File: src/rtl/mem_port_arbiter.sv
// mem_port_arbiter: shares one combinational read port and one write port between fetch (I) and load/store (D).
// D wins read contention until I has been denied STARVE_LIMIT times in a row.
`ifndef ADDR_WIDTH
`define ADDR_WIDTH 10
`endif
`ifndef DATA_WIDTH
`define DATA_WIDTH 16
`endif
module mem_port_arbiter #(
  parameter int ADDR_W       = `ADDR_WIDTH,
  parameter int DATA_W       = `DATA_WIDTH,
  parameter int STARVE_LIMIT = 3
) (
  input  logic              clk,
  input  logic              reset,
  input  logic              i_req,
  input  logic [ADDR_W-1:0] i_addr,
  output logic              i_gnt,
  output logic              i_rvalid,
  output logic [DATA_W-1:0] i_rdata,
  input  logic              d_req,
  input  logic              d_we,
  input  logic [ADDR_W-1:0] d_addr,
  input  logic [DATA_W-1:0] d_wdata,
  output logic              d_gnt,
  output logic              d_rvalid,
  output logic [DATA_W-1:0] d_rdata,
  output logic [3:0]        starve_cnt,
  output logic              mem_write_en,
  output logic [ADDR_W-1:0] mem_read_address,
  output logic [ADDR_W-1:0] mem_write_address,
  output logic [DATA_W-1:0] mem_data_in,
  input  logic [DATA_W-1:0] mem_data_out
);
  logic              w_d_rd;
  logic              w_i_win;
  logic              w_d_rd_gnt;
  logic              r_i_rvalid;
  logic              r_d_rvalid;
  logic [DATA_W-1:0] r_i_rdata;
  logic [DATA_W-1:0] r_d_rdata;
  logic [3:0]        r_starve;
  always_comb begin
    w_d_rd     = d_req & ~d_we;
    w_i_win    = r_starve == 4'(STARVE_LIMIT);
    i_gnt      = i_req & (~w_d_rd | w_i_win);
    d_gnt      = d_req & (d_we | ~i_req | ~w_i_win);
    w_d_rd_gnt = d_gnt & ~d_we;
  end
  assign mem_write_en      = d_req & d_we;
  assign mem_write_address = d_addr;
  assign mem_data_in       = d_wdata;
  assign mem_read_address  = w_d_rd_gnt ? d_addr : i_addr;
  always_ff @(posedge clk or posedge reset) begin
    if (reset) begin
      r_i_rvalid <= 1'b0;
      r_d_rvalid <= 1'b0;
      r_i_rdata  <= '0;
      r_d_rdata  <= '0;
      r_starve   <= '0;
    end else begin
      r_i_rvalid <= i_gnt;
      r_d_rvalid <= w_d_rd_gnt;
      if (i_gnt) r_i_rdata <= mem_data_out;
      if (w_d_rd_gnt) r_d_rdata <= mem_data_out;
      r_starve   <= (i_req & ~i_gnt) ? (w_i_win ? r_starve : r_starve + 4'd1) : 4'd0;
    end
  end
  assign i_rvalid   = r_i_rvalid;
  assign i_rdata    = r_i_rdata;
  assign d_rvalid   = r_d_rvalid;
  assign d_rdata    = r_d_rdata;
  assign starve_cnt = r_starve;
endmodule

File: config.mk
export PLATFORM = asap7
export DESIGN_NAME = mem_port_arbiter
export DESIGN_NICKNAME = d
export VERILOG_FILES = /design/src/rtl/mem_port_arbiter.sv
export SDC_FILE = /design/constraint.sdc
export NUM_CORES = 1
export LEC_CHECK = 0
export BUFFER_PORTS_ARGS = -buffer_cell BUFx2_ASAP7_75t_R
export CORE_UTILIZATION = 49
export CORNER = TC
export CTS_CLUSTER_DIAMETER = 10
export DETAILED_ROUTE_END_ITERATION = 7
export GPL_ROUTABILITY_DRIVEN = 0
export PLACE_DENSITY = 0.81
export SYNTH_ARGS = -nofsm -noshare
export SYNTH_HDL_FRONTEND = slang
export SYNTH_SLANG_ARGS = --single-unit
File: constraint.sdc
# times in ps, capacitances in fF
create_clock -name clk -period 290 [get_ports clk]
set_clock_uncertainty 5 [all_clocks]
set_input_delay 14.5 -clock clk [delete_from_list [all_inputs] [get_ports clk]]
set_output_delay 14.5 -clock clk [all_outputs]
set_load 2 [all_outputs]
======== Word level (Yosys, flattened, before mapping) ========
Index checks and enable logic that the tools add are counted.
storage, ports and cells
  bits in registers ....................... 38
  memory bits (writable) .................. 0
  word-level logic and storage cells ...... 25
  bits in latches ......................... 0
  memories ................................ 0
  ROM bits ................................ 0
cells by class
  $lt $le $gt $ge ......................... 0
  reduce and logical (&&, ||, !) cells .... 0
  shift-type cells ........................ 0
  mux-type cells .......................... 3
  multiply operators ...................... 0
  add/subtract/negate cells ............... 1
  eq/ne operators ......................... 2
  div/mod/pow operators ................... 0
  bitwise gates (word level) .............. 14
operators with widths
  operator             count
  $mux 10              1
  $mux 4               2
  $and 1x1->1          6
  $not 1->1            5
  $add 4x1->4 const B  1
  $eq 4x2->1 const B   1
  $or 1x1->1           3
  $ne 2x2->1 const B   1

======== Depth between registers and ports, before layout ========
  depth after elaboration ................. 8
  gate-level depth with buffers ........... 5
  gate-level depth less buffers ........... 3

======== Least setup slack after synthesis ========
Ideal clock, no wire load.
  path kind ............................... register -> register
  start point ............................. reg r_starve[0], in the netlist starve_cnt[0]
  end point ............................... reg r_i_rvalid, in the netlist i_rvalid
  path slack .............................. 44.7 ps
  data required time ...................... 259.4 ps
  arrival ................................. 214.7 ps
  cell stages (with the launch flop) ...... 5
  period minus slack after synthesis ...... 245.3 ps
  cell sequence ........................... DFFASRHQNx1 -> NOR2x1 -> AO211x2 -> BUFx6f -> AND2x2
between the ends
  word-level cells in the longest chain between the ends .. 3
RTL lines
  what                    line  source
  start, declared         42    logic [3:0] r_starve;
  start signal, assigned  66    r_starve <= (i_req & ~i_gnt) ? (w_i_win ? r_starve : r_starve + 4'd1) : 4'd0;
  $eq 4x2->1              45    w_i_win = r_starve == 4'(STARVE_LIMIT);
  $or 1x1->1              46    i_gnt = i_req & (~w_d_rd | w_i_win);
  $and 1x1->1             46
  named net i_gnt         18    output logic i_gnt,
  end signal, assigned    62    r_i_rvalid <= i_gnt;
  end, declared           38    logic r_i_rvalid;
The timed path passes the listed nets, and every way through them passes these cells.
A chain may end at the register's enable or synchronous reset.

======== Worst setup path in the final report ========
  start point ............................. reg r_starve[2], in the netlist starve_cnt[2]
  end point ............................... out mem_read_address[2]
between the ends
  word-level cells in the longest chain between the ends .. 6
RTL lines
  what           line  source
  $eq 4x2->1     45
  $not 1->1      47    d_gnt = d_req & (d_we | ~i_req | ~w_i_win);
  $or 1x1->1     47
  $and 1x1->1    47
  $and 1x1->1    48    w_d_rd_gnt = d_gnt & ~d_we;
  $mux 10        53    assign mem_read_address = w_d_rd_gnt ? d_addr : i_addr;
  end, declared  30    output logic [ADDR_W-1:0] mem_read_address,
Every way passes these cells.

==> results by group <==
STA
  • Final worst slack: 0.970 ps
  • RSZ-0062 raised after global routing: true
  • Count of final max-slew check failures: 0
  • FMAX: 3.46 GHz
  • Final Hold Viols: 0
  • Actual slew at the worst max-slew pin: 151 ps
  • Final Setup Violations: 0
  • Fin crit period: 289 ps
  • Rel. slew slack: 52.8%
  • Final Cycle Share: 99.7%

Global routing
  • First-pass GRT wire length: 1730 um
  • Grt ovf: 0
  • Number of global-route vias before repair: 3545
  • GRT Total Usage: 10.6%
  • Pin count of the biggest net entering global routing: 46

Logic synthesis
  • Synthesized cell area: 41.4 um^2
  • Cells after synthesis: 326
  • Register area share after synthesis: 34.8%
  • Leading register cell type out of synthesis: DFFASRHQNx1
  • Adder-cell area share of the yosys netlist: 0%
  • Simple-gate share of the synthesized area: 27.0%
  • Post-synth top area share: 34.8%
  • Post-synthesis xor/xnor area fraction: 0.775%
  • Largest family of logic cells by synthesized area: simple AND/OR/NAND/NOR gates
  • Synth Register Bits: 38
  • Synth warnings: 1
  • Compound-gate portion of the synthesized area: 22.3%
  • Avg Cell Area, Syn: 0.127 um^2
  • Area leader, netlist: DFFASRHQNx1
  • Synth area leaders: DFFASRHQNx1, BUFx2, AOI221x1, AND3x1, AND2x2
  • Synth unique cells: 27
  • Async SR Flop Fraction: 100%

Pwr
  • Cell area power density: 7760 nW/um^2
  • Clock power share: 23.8%
  • Lkg Pwr: 37.2 nW
  • Logic pwr share: 37.4%
  • Sw frac: 34.3%
  • Peak VDD IR: 0.00304 V
  • Reg power frac: 38.7%
  • Cell internal pwr: 0.272 mW
  • Net Switching: 0.142 mW

Cells and area
  • Area grow syn2layout: 28.8%
  • Non-Filler Instances: 534
  • # diodes: 0
  • Nets: 524
  • Design area: 53.3 um^2
  • Fillcell total: 439
  • Share of cells above drive strength 1: 47.0%

Place
  • Post-DP Area: 49.1 um^2
  • Port Buf Inserts: 101
  • Hpwl dp: 767 um
  • Placed Instances: 486
  • Pre-CTS setup slack: 20.9 ps

Clock network
  • Clock Latency Late Sink: 53 ps
  • Longest Clk Path Bufs: 2
  • Clock transition at path regs: 37 ps
  • CTS tree: built
  • Num CTS Buffers: 5
  • Clock sinks: 38
  • Root Buffer: BUFx2
  • CTS H-tree depth: 2

Detailed routing
  • Final WL: 1100 um
  • TritonRoute pass-1 iters: 4
  • WL M4: 164 um
  • DR vias/cell: 7.08
  • Post-route DRC: 0
  • M3 WL post-DR: 539 um
  • DRT iter0 DRCs: 169
  • Antenna viol nets, final: 0
  • Via count: 3779
  • WL/cell: 2.06 um
  • M2 wire length: 362 um

Die
  • Core ar.: 81.3 um^2
  • Die area: 125 um^2
  • Die Y: 11.2 um
  • Die width: 11.2 um
  • Starting Density: 50.9%
  • IO Count: 134
  • # rows: 33

Setup path
  • CP endpoint kind: output port
  • WP data arrival: 270 ps
  • Worst Path Required: 271 ps
  • Worst-case reg-to-reg path depth: 5
  • CP Launch Type: register
  • Crit Path Category: reg -> out
  • Worst Path Max Fanout: 6

Job
  • Max Cap Violations: 0

Run status
  • Status: complete, no violations

Min path
  • Worst Hold Class: in -> async
## cell type report
class,instances,area (um^2),share of cell area (%)
clock buffers,8,0.816,1.53
tie cells,38,1.66,3.12
multi-input cells,191,21.0,39.5
flip-flops and latches,38,14.4,27.0
inverters,42,1.88,3.53
repair buffers,151,11.6,21.7
well taps,66,1.92,3.61
## cell families after synthesis
| family | count (synthesis) |
|---|---|
| AO/OA/AOI/OAI | 69 |
| other | 1 |
| AND/OR/NAND/NOR | 119 |
| buffers and inverters | 97 |
| XOR/XNOR | 2 |
| flip-flops | 38 |
## Yosys cell counts, types with 4 or more instances
cell type and number:
BUFx3 4, AND2x2 23, OR3x1 17, OA211x2 16, AO21x1 16, OR5x1 16, AND3x1 37, AOI221x1 16
INVx1 39, NOR2x1 17, AO221x1 10, BUFx2 48, DFFASRHQNx1 38, OA21x2 10
## path summary, 6_finish.rpt
kind	start	endpoint	slack (ps)
max	starve_cnt[2]$_DFF_PP0_	mem_read_address[2]	1
min	reset	d_rdata[6]$_DFFE_PP0P_	3
max reg2reg	starve_cnt[2]$_DFF_PP0_	i_rdata[8]$_DFFE_PP0P_	43
min reg2reg	i_rdata[1]$_DFFE_PP0P_	i_rdata[1]$_DFFE_PP0P_	71
max in group asynchronous	reset	starve_cnt[1]$_DFF_PP0_	184
min in group clk	d_we	i_rvalid$_DFF_PP0_	9
## metrics by stage
stage               utilization (%)  hold WS [ps]  TNS (ps)  power (mW)
floorplan                         -          22.9         0       0.268
global placement               60.4          24.0         0       0.307
detailed placement             60.4          24.0         0       0.309
CTS                            65.2          3.76         0       0.412
global route                   65.5          5.74     -49.3       0.427
finish                         65.5          2.91         0       0.413
## placed cells by master (no fill, tap or decap), types with 2 or more instances in the layout
| master | netlist | final |
|---|---|---|
| AND2x2 | 23 | 21 |
| AND2x4 | 0 | 2 |
| AND3x1 | 37 | 37 |
| AND4x1 | 2 | 2 |
| AO21x1 | 16 | 16 |
| AO221x1 | 10 | 10 |
| AOI221x1 | 16 | 16 |
| BUFx2 | 48 | 131 |
| BUFx3 | 4 | 23 |
| BUFx6f | 3 | 3 |
| DFFASRHQNx1 | 38 | 38 |
| INVx1 | 39 | 39 |
| INVx2 | 3 | 3 |
| NAND2x2 | 2 | 2 |
| NOR2x1 | 17 | 16 |
| OA211x2 | 16 | 16 |
| OA21x2 | 10 | 10 |
| OR3x1 | 17 | 17 |
| OR5x1 | 16 | 16 |
| TIEHIx1 | 1 | 38 |
## repair_timing
item                                    in CTS  in global routing
pin swaps                                    5                  9
endpoints found under the setup margin      12                 10
hold buffers                                34                  0
gates resized for setup                      2                 12
cloned                                       1                  0
setup buffers                                5                  0
hold endpoints to repair                    37                  0
## flip-flops by register name (all words and copies together), names as in the netlist
signal      flops
i_rvalid        1
i_rdata        16
d_rvalid        1
d_rdata        16
starve_cnt      4
## per-layer routing
layer | up-vias | track usage [%] | part of all wire [%]
M3 | 335 | 22.0 | 49
M5 | 4 | 2.02 | 3.1
M4 | 60 | 5.13 | 15
M7 | - | 0 | 0
M6 | 0 | 0.104 | 0
M1 | 1377 | - | -
M2 | 2003 | 22.4 | 33
## power groups by stage
stage / clock network (mW) / logic (mW) / registers [mW]
2_1_floorplan: 0 / 0.105 / 0.163
3_3_place_gp: 0 / 0.143 / 0.164
3_5_place_dp: 0 / 0.144 / 0.165
4_1_cts: 0.0987 / 0.153 / 0.160
5_1_grt: 0.104 / 0.162 / 0.161
6_report: 0.0986 / 0.155 / 0.160
## worst max-delay path: stages (launching register included)
cell and delay, ps:
DFFASRHQNx1 86, NAND2x2 17, OR4x1 53, AO221x1 38
BUFx3 21
No activity file was read; power rests on OpenSTA's default activity.
